### src/rtl/ddr_axi_pattern_tester.sv
// AXI4 master that writes a deterministic pattern over a DDR region, reads it back and scores every beat.
// Define DDR_TESTER_PRBS_EN to replace the address-based pattern with a PRBS-31 data stream.
module ddr_axi_pattern_tester #(
  parameter int ADDR_W     = 64,
  parameter int DATA_W     = 128,
  parameter int BURST_LEN  = 16,
  parameter int NUM_BURSTS = 1024,
  parameter logic [ADDR_W-1:0] BASE_ADDR = '0,
  parameter int ERR_W      = 16
) (
  input  logic              aclk,
  input  logic              rst,
  input  logic              start,
  output logic              busy,
  output logic              done,
  output logic              pass,
  output logic [ERR_W-1:0]  err_cnt,
  output logic [ADDR_W-1:0] first_err_addr,

  output logic [ADDR_W-1:0] m_axi_awaddr,
  output logic [7:0]        m_axi_awlen,
  output logic [2:0]        m_axi_awsize,
  output logic [1:0]        m_axi_awburst,
  output logic              m_axi_awvalid,
  input  logic              m_axi_awready,

  output logic [DATA_W-1:0]   m_axi_wdata,
  output logic [DATA_W/8-1:0] m_axi_wstrb,
  output logic                m_axi_wlast,
  output logic                m_axi_wvalid,
  input  logic                m_axi_wready,

  input  logic [1:0]        m_axi_bresp,
  input  logic              m_axi_bvalid,
  output logic              m_axi_bready,

  output logic [ADDR_W-1:0] m_axi_araddr,
  output logic [7:0]        m_axi_arlen,
  output logic [2:0]        m_axi_arsize,
  output logic [1:0]        m_axi_arburst,
  output logic              m_axi_arvalid,
  input  logic              m_axi_arready,

  input  logic [DATA_W-1:0] m_axi_rdata,
  input  logic [1:0]        m_axi_rresp,
  input  logic              m_axi_rlast,
  input  logic              m_axi_rvalid,
  output logic              m_axi_rready
);

  localparam int BYTES = DATA_W / 8;
  localparam int LANES = DATA_W / 32;
  localparam int SIZE  = $clog2(BYTES);
  localparam int BTW   = $clog2(BURST_LEN + 1);
  localparam int BCW   = $clog2(NUM_BURSTS + 1);
  localparam logic [ERR_W-1:0] ERR_MAX = '1;

  typedef enum logic [2:0] {S_IDLE, S_WA, S_WD, S_WB, S_RA, S_RD, S_FIN} state_t;

  state_t            state, state_next;
  logic [ADDR_W-1:0] cur_addr;
  logic [ADDR_W-1:0] burst_addr;
  logic [BTW-1:0]    beat_cnt;
  logic [BCW-1:0]    burst_cnt;
  logic [ERR_W-1:0]  err_cnt_q;
  logic [ADDR_W-1:0] first_q;
  logic              pass_q;
  logic [DATA_W-1:0] expected;
  logic              beat_last, burst_last;
  logic              err_hit;
  logic [ADDR_W-1:0] err_at;

  assign beat_last  = (beat_cnt == BTW'(BURST_LEN - 1));
  assign burst_last = (burst_cnt == BCW'(NUM_BURSTS - 1));

`ifdef DDR_TESTER_PRBS_EN
  logic [30:0] lfsr, lfsr_next, prbs_state;

  // One beat consumes DATA_W successive LFSR output bits, first bit in bit 0.
  always_comb begin
    prbs_state = lfsr;
    expected   = '0;
    for (int i = 0; i < DATA_W; i++) begin
      prbs_state  = {prbs_state[29:0], prbs_state[30] ^ prbs_state[27]};
      expected[i] = prbs_state[0];
    end
    lfsr_next = prbs_state;
  end

  always_ff @(posedge aclk) begin
    if (rst)
      lfsr <= 31'h1;
    else if ((state == S_IDLE && start) || (state == S_WB && m_axi_bvalid && burst_last))
      lfsr <= 31'h1;
    else if ((state == S_WD && m_axi_wready) || (state == S_RD && m_axi_rvalid))
      lfsr <= lfsr_next;
  end
`else
  always_comb begin
    expected = '0;
    for (int i = 0; i < LANES; i++)
      expected[i*32 +: 32] = cur_addr[31:0] ^ 32'(i);
  end
`endif

  assign m_axi_awaddr  = cur_addr;
  assign m_axi_awlen   = 8'(BURST_LEN - 1);
  assign m_axi_awsize  = 3'(SIZE);
  assign m_axi_awburst = 2'b01;
  assign m_axi_wdata   = expected;
  assign m_axi_wstrb   = '1;
  assign m_axi_wlast   = beat_last;
  assign m_axi_araddr  = cur_addr;
  assign m_axi_arlen   = 8'(BURST_LEN - 1);
  assign m_axi_arsize  = 3'(SIZE);
  assign m_axi_arburst = 2'b01;

  assign busy           = (state inside {S_WA, S_WD, S_WB, S_RA, S_RD});
  assign done           = (state == S_FIN);
  assign pass           = pass_q;
  assign err_cnt        = err_cnt_q;
  assign first_err_addr = first_q;

  always_ff @(posedge aclk) begin
    if (rst) state <= S_IDLE;
    else     state <= state_next;
  end

  // Burst sequencing; only one AXI transaction is ever in flight.
  always_comb begin
    state_next    = state;
    m_axi_awvalid = 1'b0;
    m_axi_wvalid  = 1'b0;
    m_axi_bready  = 1'b0;
    m_axi_arvalid = 1'b0;
    m_axi_rready  = 1'b0;
    case (state)
      S_IDLE: if (start) state_next = S_WA;
      S_WA: begin
        m_axi_awvalid = 1'b1;
        if (m_axi_awready) state_next = S_WD;
      end
      S_WD: begin
        m_axi_wvalid = 1'b1;
        if (m_axi_wready && beat_last) state_next = S_WB;
      end
      S_WB: begin
        m_axi_bready = 1'b1;
        if (m_axi_bvalid) state_next = burst_last ? S_RA : S_WA;
      end
      S_RA: begin
        m_axi_arvalid = 1'b1;
        if (m_axi_arready) state_next = S_RD;
      end
      S_RD: begin
        m_axi_rready = 1'b1;
        if (m_axi_rvalid && beat_last) state_next = burst_last ? S_FIN : S_RA;
      end
      S_FIN:   state_next = S_IDLE;
      default: state_next = S_IDLE;
    endcase
  end

  // Bad write responses are charged to the burst; read faults to the beat.
  always_comb begin
    err_hit = 1'b0;
    err_at  = cur_addr;
    if (state == S_WB && m_axi_bvalid && m_axi_bresp != 2'b00) begin
      err_hit = 1'b1;
      err_at  = burst_addr;
    end
    if (state == S_RD && m_axi_rvalid &&
        (m_axi_rdata != expected || m_axi_rresp != 2'b00 || m_axi_rlast != beat_last))
      err_hit = 1'b1;
  end

  always_ff @(posedge aclk) begin
    if (rst) begin
      cur_addr   <= '0;
      burst_addr <= '0;
      beat_cnt   <= '0;
      burst_cnt  <= '0;
      err_cnt_q  <= '0;
      first_q    <= '0;
      pass_q     <= 1'b0;
    end else begin
      if (err_hit && err_cnt_q != ERR_MAX) err_cnt_q <= err_cnt_q + 1'b1;
      if (err_hit && err_cnt_q == '0)      first_q   <= err_at;
      case (state)
        S_IDLE: if (start) begin
          cur_addr  <= BASE_ADDR;
          beat_cnt  <= '0;
          burst_cnt <= '0;
          err_cnt_q <= '0;
          first_q   <= '0;
          pass_q    <= 1'b0;
        end
        S_WA: if (m_axi_awready) burst_addr <= cur_addr;
        S_WD: if (m_axi_wready) begin
          cur_addr <= cur_addr + ADDR_W'(BYTES);
          beat_cnt <= beat_last ? '0 : beat_cnt + 1'b1;
        end
        S_WB: if (m_axi_bvalid) begin
          if (burst_last) begin
            burst_cnt <= '0;
            cur_addr  <= BASE_ADDR;
          end else begin
            burst_cnt <= burst_cnt + 1'b1;
          end
        end
        S_RD: if (m_axi_rvalid) begin
          cur_addr <= cur_addr + ADDR_W'(BYTES);
          beat_cnt <= beat_last ? '0 : beat_cnt + 1'b1;
          if (beat_last) burst_cnt <= burst_last ? '0 : burst_cnt + 1'b1;
        end
        S_FIN: pass_q <= (err_cnt_q == '0);
        default: ;
      endcase
    end
  end

endmodule
### config.mk
export PLATFORM = asap7
export DESIGN_NAME = ddr_axi_pattern_tester
export DESIGN_NICKNAME = d
export VERILOG_FILES = /design/src/rtl/ddr_axi_pattern_tester.sv
export SDC_FILE = /design/constraint.sdc
export NUM_CORES = 1
export LEC_CHECK = 0
export ABC_AREA = 1
export BUFFER_PORTS_ARGS = -buffer_cell BUFx2_ASAP7_75t_R
export CELL_PAD_IN_SITES_DETAIL_PLACEMENT = 1
export CELL_PAD_IN_SITES_GLOBAL_PLACEMENT = 1
export CORE_MARGIN = 1.2
export CORE_UTILIZATION = 44
export CORNER = BC
export DETAILED_ROUTE_END_ITERATION = 12
export HOLD_SLACK_MARGIN = 10.0
export PLACE_DENSITY = 0.95
export SYNTH_ARGS = -nofsm -noshare
export SYNTH_HDL_FRONTEND = slang
export SYNTH_SLANG_ARGS = --single-unit
### constraint.sdc
# times in ps, capacitances in fF
create_clock -name aclk -period 440 [get_ports aclk]
set_input_delay 88 -clock aclk [delete_from_list [all_inputs] [get_ports aclk]]
set_output_delay 88 -clock aclk [all_outputs]
set_load 0.5 [all_outputs]
### asap7_excerpts/config.mk
# From asap7/config.mk (excerpt)
# The design's config.mk overrides what is set with ?=.
export DONT_USE_CELLS          = *x1p*_ASAP7* *xp*_ASAP7*
export DONT_USE_CELLS          += SDF* ICG*
export IO_PLACER_H             ?= M4
export IO_PLACER_V             ?= M5
export PLACE_DENSITY ?= 0.60
export MIN_ROUTING_LAYER       ?= M2
export MIN_CLK_ROUTING_LAYER   ?= M4
export MAX_ROUTING_LAYER       ?= M7
### asap7_excerpts/tech.lef
# From asap7/lef/asap7_tech_1x_201209.lef (excerpt)
LAYER M2
  TYPE ROUTING ;
  DIRECTION HORIZONTAL ;
  WIDTH 0.018 ;
  PITCH 0.045 0.036 ;
END M2
LAYER M3
  TYPE ROUTING ;
  DIRECTION VERTICAL ;
  PITCH 0.036 ;
  WIDTH 0.018 ;
END M3
LAYER M4
  TYPE ROUTING ;
  DIRECTION HORIZONTAL ;
  PITCH 0.048 ;
  WIDTH 0.024 ;
END M4
LAYER M5
  TYPE ROUTING ;
  DIRECTION VERTICAL ;
  PITCH 0.048 ;
  WIDTH 0.024 ;
END M5
LAYER M6
  TYPE ROUTING ;
  DIRECTION HORIZONTAL ;
  PITCH 0.064 ;
  WIDTH 0.032 ;
END M6
LAYER M7
  TYPE ROUTING ;
  DIRECTION VERTICAL ;
  PITCH 0.064 ;
  WIDTH 0.032 ;
  TYPE ROUTING ;
  DIRECTION VERTICAL ;
END M7
# From asap7/lef/asap7sc7p5t_28_R_1x_220121a.lef (excerpt)
SITE asap7sc7p5t
  CLASS CORE ;
  SIZE 0.054 BY 0.270 ;
END asap7sc7p5t
### asap7_excerpts/setRC.tcl
# From asap7/setRC.tcl (excerpt)
# kohm/um and fF/um, for estimates until the routed wires are extracted.
set_layer_rc -layer M2 -resistance 4.62311E-02 -capacitance 1.84542E-01
set_layer_rc -layer M3 -resistance 3.63251E-02 -capacitance 1.53955E-01
set_layer_rc -layer M4 -resistance 2.03083E-02 -capacitance 1.89434E-01
set_layer_rc -layer M5 -resistance 1.93005E-02 -capacitance 1.71593E-01
set_layer_rc -layer M6 -resistance 1.18619E-02 -capacitance 1.76146E-01
set_layer_rc -layer M7 -resistance 1.25311E-02 -capacitance 1.47030E-01
set_wire_rc -signal -resistance 3.23151E-02 -capacitance 1.73323E-01
set_wire_rc -clock -resistance 5.13971E-02 -capacitance 1.44549E-01
### asap7_excerpts/cells.lib
/* Parts of the Liberty data used for synthesis and timing (excerpt, values as in the source).
   Cells: for some kinds of gate, the type with the most total area after synthesis. Some cells of
   the worst setup path after synthesis are included. Delay tables are given for some arcs of that
   path. Units and nominal conditions, the same in each file, are given once. Other cells,
   attributes and tables are omitted. */
/* asap7/lib/NLDM/asap7sc7p5t_INVBUF_RVT_FF_nldm_220122.lib.gz */
library (asap7sc7p5t_INVBUF_RVT_FF_nldm_211120) {
  delay_model : table_lookup;
  capacitive_load_unit (1,ff);
  leakage_power_unit : "1pW";
  time_unit : "1ps";
  voltage_unit : "1V";
  nom_temperature : 0;
  nom_voltage : 0.77;
  operating_conditions (PVT_0P77V_0C) {
    process : 1;
    temperature : 0;
    voltage : 0.77;
  }
  lu_table_template (delay_template_7x7_x1) {
    variable_1 : input_net_transition;
    variable_2 : total_output_net_capacitance;
  }
  cell (BUFx2_ASAP7_75t_R) {
    area : 0.0729;
    leakage_power () {
      value : 86.9786;
    }
    pin (Y) {
      direction : output;
      function : "A";
      max_capacitance : 92.16;
      timing () {
        related_pin : "A";
        timing_sense : positive_unate;
        timing_type : combinational;
        cell_fall (delay_template_7x7_x1) {
          index_1 ("5, 10, 20, 40, 80, 160, 320");
          index_2 ("1.44, 2.88, 5.76, 11.52, 23.04, 46.08, 92.16");
          values ( \
            "13.3951, 15.6055, 19.421, 26.363, 39.8217, 66.6058, 120.096", \
            "15.033, 17.2451, 21.0313, 27.9712, 41.4448, 68.2199, 121.71", \
            "18.1586, 20.3794, 24.1683, 31.066, 44.5322, 71.325, 124.821", \
            "22.9131, 25.2633, 29.1814, 36.1697, 49.6531, 76.4239, 129.922", \
            "29.5341, 32.0679, 36.0939, 43.2757, 56.7233, 83.4518, 136.725", \
            "38.7051, 41.5085, 45.8997, 53.2235, 66.7106, 93.3994, 146.873", \
            "51.8613, 55.0698, 59.9474, 67.7138, 81.4166, 108.192, 161.789" \
          );
        }
      }
    }
    pin (A) {
      direction : input;
      capacitance : 0.577042;
    }
  }
}
/* asap7/lib/NLDM/asap7sc7p5t_OA_RVT_FF_nldm_211120.lib.gz */
library (asap7sc7p5t_OA_RVT_FF_nldm_211120) {
  cell (OAI21x1_ASAP7_75t_R) {
    area : 0.11664;
    leakage_power () {
      value : 91.5746;
    }
    pin (Y) {
      direction : output;
      function : "(!A1 * !A2) + (!B)";
      max_capacitance : 46.08;
    }
    pin (A1) {
      direction : input;
      capacitance : 1.23921;
    }
    pin (A2) {
      direction : input;
      capacitance : 1.07892;
    }
    pin (B) {
      direction : input;
      capacitance : 1.37889;
    }
  }
}
/* asap7/lib/NLDM/asap7sc7p5t_SIMPLE_RVT_FF_nldm_211120.lib.gz */
library (asap7sc7p5t_SIMPLE_RVT_FF_nldm_250407) {
  lu_table_template (delay_template_7x7) {
    variable_1 : input_net_transition;
    variable_2 : total_output_net_capacitance;
  }
  cell (NAND2x1_ASAP7_75t_R) {
    area : 0.08748;
    cell_leakage_power : 73.0228;
    leakage_power () {
      value : 73.0228;
    }
    pin (Y) {
      direction : output;
      function : "(!A) + (!B)";
      max_capacitance : 46.08;
    }
    pin (A) {
      direction : input;
      capacitance : 1.07898;
    }
    pin (B) {
      direction : input;
      capacitance : 1.08055;
    }
  }
  cell (NOR2x1_ASAP7_75t_R) {
    area : 0.08748;
    cell_leakage_power : 45.8729;
    leakage_power () {
      value : 45.8729;
    }
    pin (Y) {
      direction : output;
      function : "(!A * !B)";
      max_capacitance : 46.08;
      timing () {
        related_pin : "A";
        timing_sense : negative_unate;
        timing_type : combinational;
        cell_fall (delay_template_7x7) {
          index_1 ("5, 10, 20, 40, 80, 160, 320");
          index_2 ("0.72, 1.44, 2.88, 5.76, 11.52, 23.04, 46.08");
          values ( \
            "6.96654, 8.75091, 12.1944, 18.948, 32.341, 59.0431, 112.399", \
            "8.47459, 10.2766, 13.7406, 20.5226, 33.9263, 60.629, 113.963", \
            "10.7685, 13.0528, 16.8839, 23.7075, 37.1277, 63.8568, 117.242", \
            "13.8616, 16.8677, 21.8466, 29.9675, 43.6113, 70.3589, 123.718", \
            "18.0619, 21.9238, 28.4973, 39.1519, 55.9191, 83.3349, 136.721", \
            "23.8376, 28.8276, 37.3514, 51.4132, 73.4674, 107.691, 162.808", \
            "31.9482, 38.4618, 49.5851, 67.7862, 96.8577, 141.957, 211.3" \
          );
        }
      }
    }
    pin (A) {
      direction : input;
      capacitance : 1.08944;
    }
    pin (B) {
      direction : input;
      capacitance : 1.10419;
    }
  }
}
/* asap7/lib/NLDM/asap7sc7p5t_SEQ_RVT_FF_nldm_220123.lib */
library (asap7sc7p5t_SEQ_RVT_FF_nldm_220123) {
  cell (DFFHQNx1_ASAP7_75t_R) {
    area : 0.2916;
    leakage_power () {
      value : 150.698;
    }
    pin (QN) {
      direction : output;
      function : "IQN";
      max_capacitance : 46.08;
    }
    pin (CLK) {
      direction : input;
      capacitance : 0.52201;
    }
    pin (D) {
      direction : input;
      capacitance : 0.62135;
    }
    ff (IQN,IQNN) {
      clocked_on : "CLK";
      next_state : "!D";
    }
  }
}
[Yosys cells after proc, flatten, opt, wreduce, memory -nomap -nowiden]
Cells that the tools add are included.
W data, S select, Z words.
Word-level totals
  output and inout port bits: 387
  word-level logic and storage cells: 103
  bits in registers: 228
Cells by class
  eq/ne operators: 21
  reduce and logical (&&, ||, !) cells: 25
  add/sub/neg operators: 4
  muxes and demuxes: 42
  bitwise logic cells: 3
Operators by type and width (number)
  $mux W64: 9
  $pmux W64 S4: 1
  $ne A128 B128 Y1: 1
  $add A64 B5 Y64 const B: 1
  $mux W11: 5
  $mux W16: 3
  $pmux W11 S3: 1
  $mux W3: 7
  $mux W5: 4
  $pmux W3 S6: 1
  $add A16 B1 Y16 const B: 1
  $logic_not A16 Y1: 1
  $ne A16 B16 Y1 const B: 1
  $ne A2 B2 Y1 const B: 8
  $pmux W5 S3: 1
  $reduce_and A6 Y1: 2
  $add A11 B1 Y11 const B: 1
  $eq A11 B10 Y1 const B: 1
  $eq A3 B3 Y1 const B: 3
  $logic_and A1 B1 Y1: 8
  $mux W1: 8
  $eq A3 B2 Y1 const B: 2
  $reduce_bool A2 Y1: 3
  $reduce_bool A3 Y1: 2
  16 further kinds: 20

[Longest topological paths before layout]
  word-level depth: 10
  depth in mapped cells: 16

[Worst setup path before layout]
Ideal clock, no wire load.
  path kind: input port to flip-flop
  start: in m_axi_rdata[17]
  end: reg first_q[41], in the netlist first_err_addr[41]
  path slack: 162.6 ps
  library setup time: 15.4 ps
  cell stages on the path: 13
  data required time: 424.6 ps
  arrival: 262.0 ps
  cell sequence: XNOR2x2 > NOR2x1 > NAND2x1 > NOR2x1 > NAND2x1 > NOR2x1 > NAND3x1 > OAI21x1 > NAND2x2 > NAND2x2 > BUFx2 > AND2x2 > NOR2x1
Between the ends
  cells in the longest elaborated chain, start to end: 9
Ends and longest elaborated chain
  start: declaration: RTL line 44  | input logic [DATA_W-1:0] m_axi_rdata,
  $ne A128 B128 Y1 (*): RTL line 173  | (m_axi_rdata != expected || m_axi_rresp != 2'b00 || m_axi_rlast != beat_last))
  $logic_or A1 B1 Y1 (*) (2 in series): RTL line 173
  $logic_and A1 B1 Y1 (*): RTL line 172  | if (state == S_RD && m_axi_rvalid &&
  $mux W1 (*): RTL line 172
  $logic_and A1 B1 Y1 (*): RTL line 188  | if (err_hit && err_cnt_q == '0) first_q <= err_at;
  $mux W64 (*): RTL line 188
  $mux W64: RTL line 190  | S_IDLE: if (start) begin
  $mux W64 (*): RTL line 189  | case (state)
  end signal: assignment: RTL line 188
  end: declaration: RTL line 66  | logic [ADDR_W-1:0] first_q;
Mark *: on every way between the ends. The rest lies on a longest branch, timed or not.
A chain may end at the register's enable or synchronous reset.

[Worst setup path after layout]
  start: reg state[2]
  end: reg cur_addr[10], in the netlist m_axi_araddr[10]
Between the ends
  cells in the longest elaborated chain, start to end: 3
  elaborated cells between the ends (all ways): 12
  classes of those cells: 8 x eq/ne; 1 x mux; 3 x reduce/logical
Ends and longest elaborated chain
  start: declaration: RTL line 60  | state_t state, state_next;
  start signal: assignment: RTL line 126  | else state <= state_next;
  $eq A3 B2 Y1 (tied with other cells): RTL line 189
  $reduce_bool A4 Y1 (no source line) / $ne A2 B2 Y1 (equally long branches)
  $reduce_and A6 Y1 (no source line)
  end signal: assignment: RTL line 200  | cur_addr <= cur_addr + ADDR_W'(BYTES);
  end signal: assignment: RTL line 212  | cur_addr <= cur_addr + ADDR_W'(BYTES);
  end: declaration: RTL line 61  | logic [ADDR_W-1:0] cur_addr;
Several ways; a longest one is shown, not always the timed one.

[Use of the excerpt's cells after synthesis]
Instances and area
  DFFHQNx1: number 220, total area 64.152 sq um
  NAND2x1: number 294, total area 25.719 sq um
  NOR2x1: number 282, total area 24.669 sq um
  BUFx2: number 306, total area 22.307 sq um
  OAI21x1: number 112, total area 13.064 sq um
  other types (37): number 898, total area 88.092 sq um
  total: number 2112, total area 238.004 sq um

[Slew, load and delay along the worst setup path after synthesis]
Ideal clock, no wire load.
Start of the path
  path kind: input port to flip-flop
  arrival at the input port: 88.0 ps
Arc by arc
  XNOR2x2: timing arc B to Y, edge in and out fall to rise, slew at the input 0.0 ps, load capacitance 1.05 fF, cell delay 18.2 ps
  NOR2x1: timing arc A to Y, edge in and out rise to fall, slew at the input 7.8 ps, load capacitance 1.05 fF, cell delay 8.6 ps
  NAND2x1: timing arc A to Y, edge in and out fall to rise, slew at the input 9.9 ps, load capacitance 1.05 fF, cell delay 10.3 ps
  NOR2x1: timing arc A to Y, edge in and out rise to fall, slew at the input 12.1 ps, load capacitance 1.05 fF, cell delay 9.8 ps
  NAND2x1: timing arc A to Y, edge in and out fall to rise, slew at the input 10.8 ps, load capacitance 1.10 fF, cell delay 10.7 ps
  NOR2x1: timing arc B to Y, edge in and out rise to fall, slew at the input 12.6 ps, load capacitance 1.34 fF, cell delay 9.4 ps
  NAND3x1: timing arc B to Y, edge in and out fall to rise, slew at the input 12.1 ps, load capacitance 1.08 fF, cell delay 12.5 ps
  OAI21x1: timing arc A2 to Y, edge in and out rise to fall, slew at the input 17.9 ps, load capacitance 3.31 fF, cell delay 13.9 ps
  NAND2x2: timing arc B to Y, edge in and out fall to rise, slew at the input 20.2 ps, load capacitance 3.30 fF, cell delay 13.7 ps
  NAND2x2: timing arc B to Y, edge in and out rise to fall, slew at the input 19.0 ps, load capacitance 6.06 fF, cell delay 14.0 ps
  BUFx2: timing arc A to Y, edge in and out fall to fall, slew at the input 19.0 ps, load capacitance 7.64 fF, cell delay 26.1 ps
  AND2x2: timing arc A to Y, edge in and out fall to fall, slew at the input 21.9 ps, load capacitance 1.09 fF, cell delay 19.8 ps
  NOR2x1: timing arc A to Y, edge in and out fall to rise, slew at the input 6.7 ps, load capacitance 0.62 fF, cell delay 7.0 ps
At the end point
  arrival: 262.0 ps
  data required time: 424.6 ps
  path slack: 162.6 ps

==> metrics.yaml <==
run_status:
  outcome: "finished clean"
critical_path:
  rr_worst_depth: 9
  cp.required_ps: 496
  cp_max_fo: 60
  r2r-end: "m_axi_araddr[10]"
  arrival_ps: 410
  end_kind: "register"
  worstSetupPathType: "reg -> reg"
  cp-start-kind: "register"
  rrSetupSlack_ps: 86
  timing.rr.start: "state[2]"
timing:
  setup_viol: 0
  hold_ws_ps: 39.5
  rsz0062_at_grt: "false"
  worst_pin_slew_ps: 206
  maxSlewViolCount: 0
  period_share_pct: 80.5
  skew_ps: 6.44
  setup_slack_ps: 85.9
  fin_crit_ps: 354
  max_freq_mhz: 2820
  hold_viol: 0
  max_slew_margin_pct: 35.6
  tns_ps: 0
final_layout:
  areaGrowthSynthToFinish_pct: 8.55
  layout-drive-gt1-share_pct: 34.4
  antennaDiodeCount: 0
  multi_input_area_um2: 135
  regArea_um2: 64.2
  fin_nets: 2454
  stdcell_count: 2490
  n_fill_cell: 3827
  final_area_um2: 258
power:
  power_density_nw_per_um2: 9940
  leakagePower_nw: 168
  ir_drop_v: 0.00587
floorplan:
  io_pins: 528
  die_x_um: 25.7
  die_h_um: 25.7
  fp-row-count: 85
  start_util_pct: 44.8
  dieArea_um2: 658
  core-area_um2: 532
clocking:
  cts_resized: 0
  cts_setup_buffers: 0
  clk_latency_ps: 64
  clock-root-buffer: "BUFx8"
  cts_tree: "done"
  htree_levels: 1
  clock_sink_count: 220
  cts.clk_slew.worst_paths_ps: 16
  clockBufferDepth: 3
  cts_inserted_buffers: 14
  postCtsHoldBufs: 0
global_route:
  grt.total_usage_pct: 11.4
  grt_pass1_vias: 17700
  grt_max_degree: 76
  grt_pass1_wl_um: 9820
  overflow: 0
synth:
  yosys.cell_count.top_type: "BUFx2"
  synth_common_cells: "306 x BUFx2, 294 x NAND2x1, 282 x NOR2x1"
  avgSynthCellArea_um2: 0.113
  synthCells: 2112
  synthTopCellsByArea: "DFFHQNx1 27%, NAND2x1 11%, NOR2x1 10%"
  yosys_warnings: 1
  yosys.area.top_type_share_pct: 27.0
  async_flop_share_pct: 0
  syn-cell-area_um2: 238
  yosys.cell_types.count: 42
  synth_ff_type: "DFFHQNx1"
  synth_seq_cells: 220
  synth_top_area_cell: "DFFHQNx1"
  synth-seq-area-share_pct: 27.0
route:
  dr.pass1.iters: 4
  num_vias: 18200
  first_iter_violations: 224
  drt-total-wl_um: 6520
  vias_per_cell: 7.29
  drc_errors: 0
  postRouteAntennaNets: 0
  wl_per_cell_um: 2.62
place:
  place.gp.congestion: 0.593
  pre_cts_slack_ps: 99.1
  dpl_cell_area_um2: 252
  dp_cells: 2467
  hpwl_um: 5100
  port-buffer-count: 461
min_path:
  whs_endpoint: "err_cnt[15]"
  holdCritPathClass: "reg -> reg"
  hp-start: "err_cnt[15]"
  holdPathStages: 1
flow_run:
  maxCapViolCount: 0
==> registers in the layout, summed over array words and instances, names as in the netlist <==
register and count:
burst_addr 60, first_err_addr 64, pass 1, state 3, m_axi_araddr 60, burst_cnt 11
beat_cnt 5, err_cnt 16
==> routing by layer <==
layer  part of all wire (%)  GRT usage, %  vias to the layer above  routed length, um
M7                        0             0                        -                  0
M6                        0             0                        2                  0
M5                      6.6          4.26                        2                431
M4                      8.4          3.09                      420                550
M3                       47          23.5                     1151               3090
M2                       38          24.6                     9757               2450
M1                        -             -                     6819                  -
==> worst max-delay path by stage <==
stage,from,endpoint,slack (ps),cells past startpoint
after floorplan,m_axi_rdata[17],first_err_addr[41],163,13
after detailed placement,rst,burst_addr[28],99,3
after global placement,rst,burst_addr[25],102,3
after global routing,state[2],m_axi_araddr[51],81,8
final,state[2],m_axi_araddr[10],86,9
after CTS,state[0],m_axi_araddr[51],102,8
==> metrics by stage <==
| step | utilization, % | total power [mW] |
|---|---|---|
| after floorplan | - | 1.84 |
| after global placement | 47.5 | 1.93 |
| after detailed placement | 47.5 | 1.94 |
| after CTS | 48.6 | 2.58 |
| after global routing | 48.6 | 2.65 |
| final | 48.6 | 2.57 |
==> cell usage in the layout (no fill, tap or decap), drive strengths merged, types with 61 or more instances in the layout <==
cell type	instances
AO21	96
AND3	85
AOI21	99
NAND2	303
BUF	501
NOR2	289
AND2	92
OA211	61
DFFHQN	220
INV	213
OAI21	112
==> power by group <==
part	internal, mW	switching (mW)
logic	0.339	0.635
registers	0.880	0.0630
clock network	0.370	0.281
==> logic make-up (layout without fill, tap and decap cells) <==
kind of cell	after synthesis	count (layout)	share of synthesized area (%)
AO/OA/AOI/OAI	426	426	20.1
AND/OR/NAND/NOR	830	830	32.1
flip-flops	220	220	27.0
XOR/XNOR	64	64	4.32
buffers and inverters	570	714	16.5
other	2	66	0.0368
==> worst max-delay path: stages, from the launching register on <==
cell	delay [ps]
DFFHQNx1	57
INVx1	19
AND3x1	36
NOR2x1	46
AND2x2	33
AOI21x1	13
NAND2x2	10
BUFx6f	30
NAND2x1	33
AOI21x1	11
==> area by class of cell <==
class,count,share of cell area (%)
tie cells,66,1.12
flip-flops and latches,220,24.8
inverters,212,3.88
clock inverters,1,0.0282
multi-input cells,1320,52.2
well taps,170,1.92
repair buffers,479,13.8
clock buffers,22,2.25
Power figures use the tool's default switching activity.
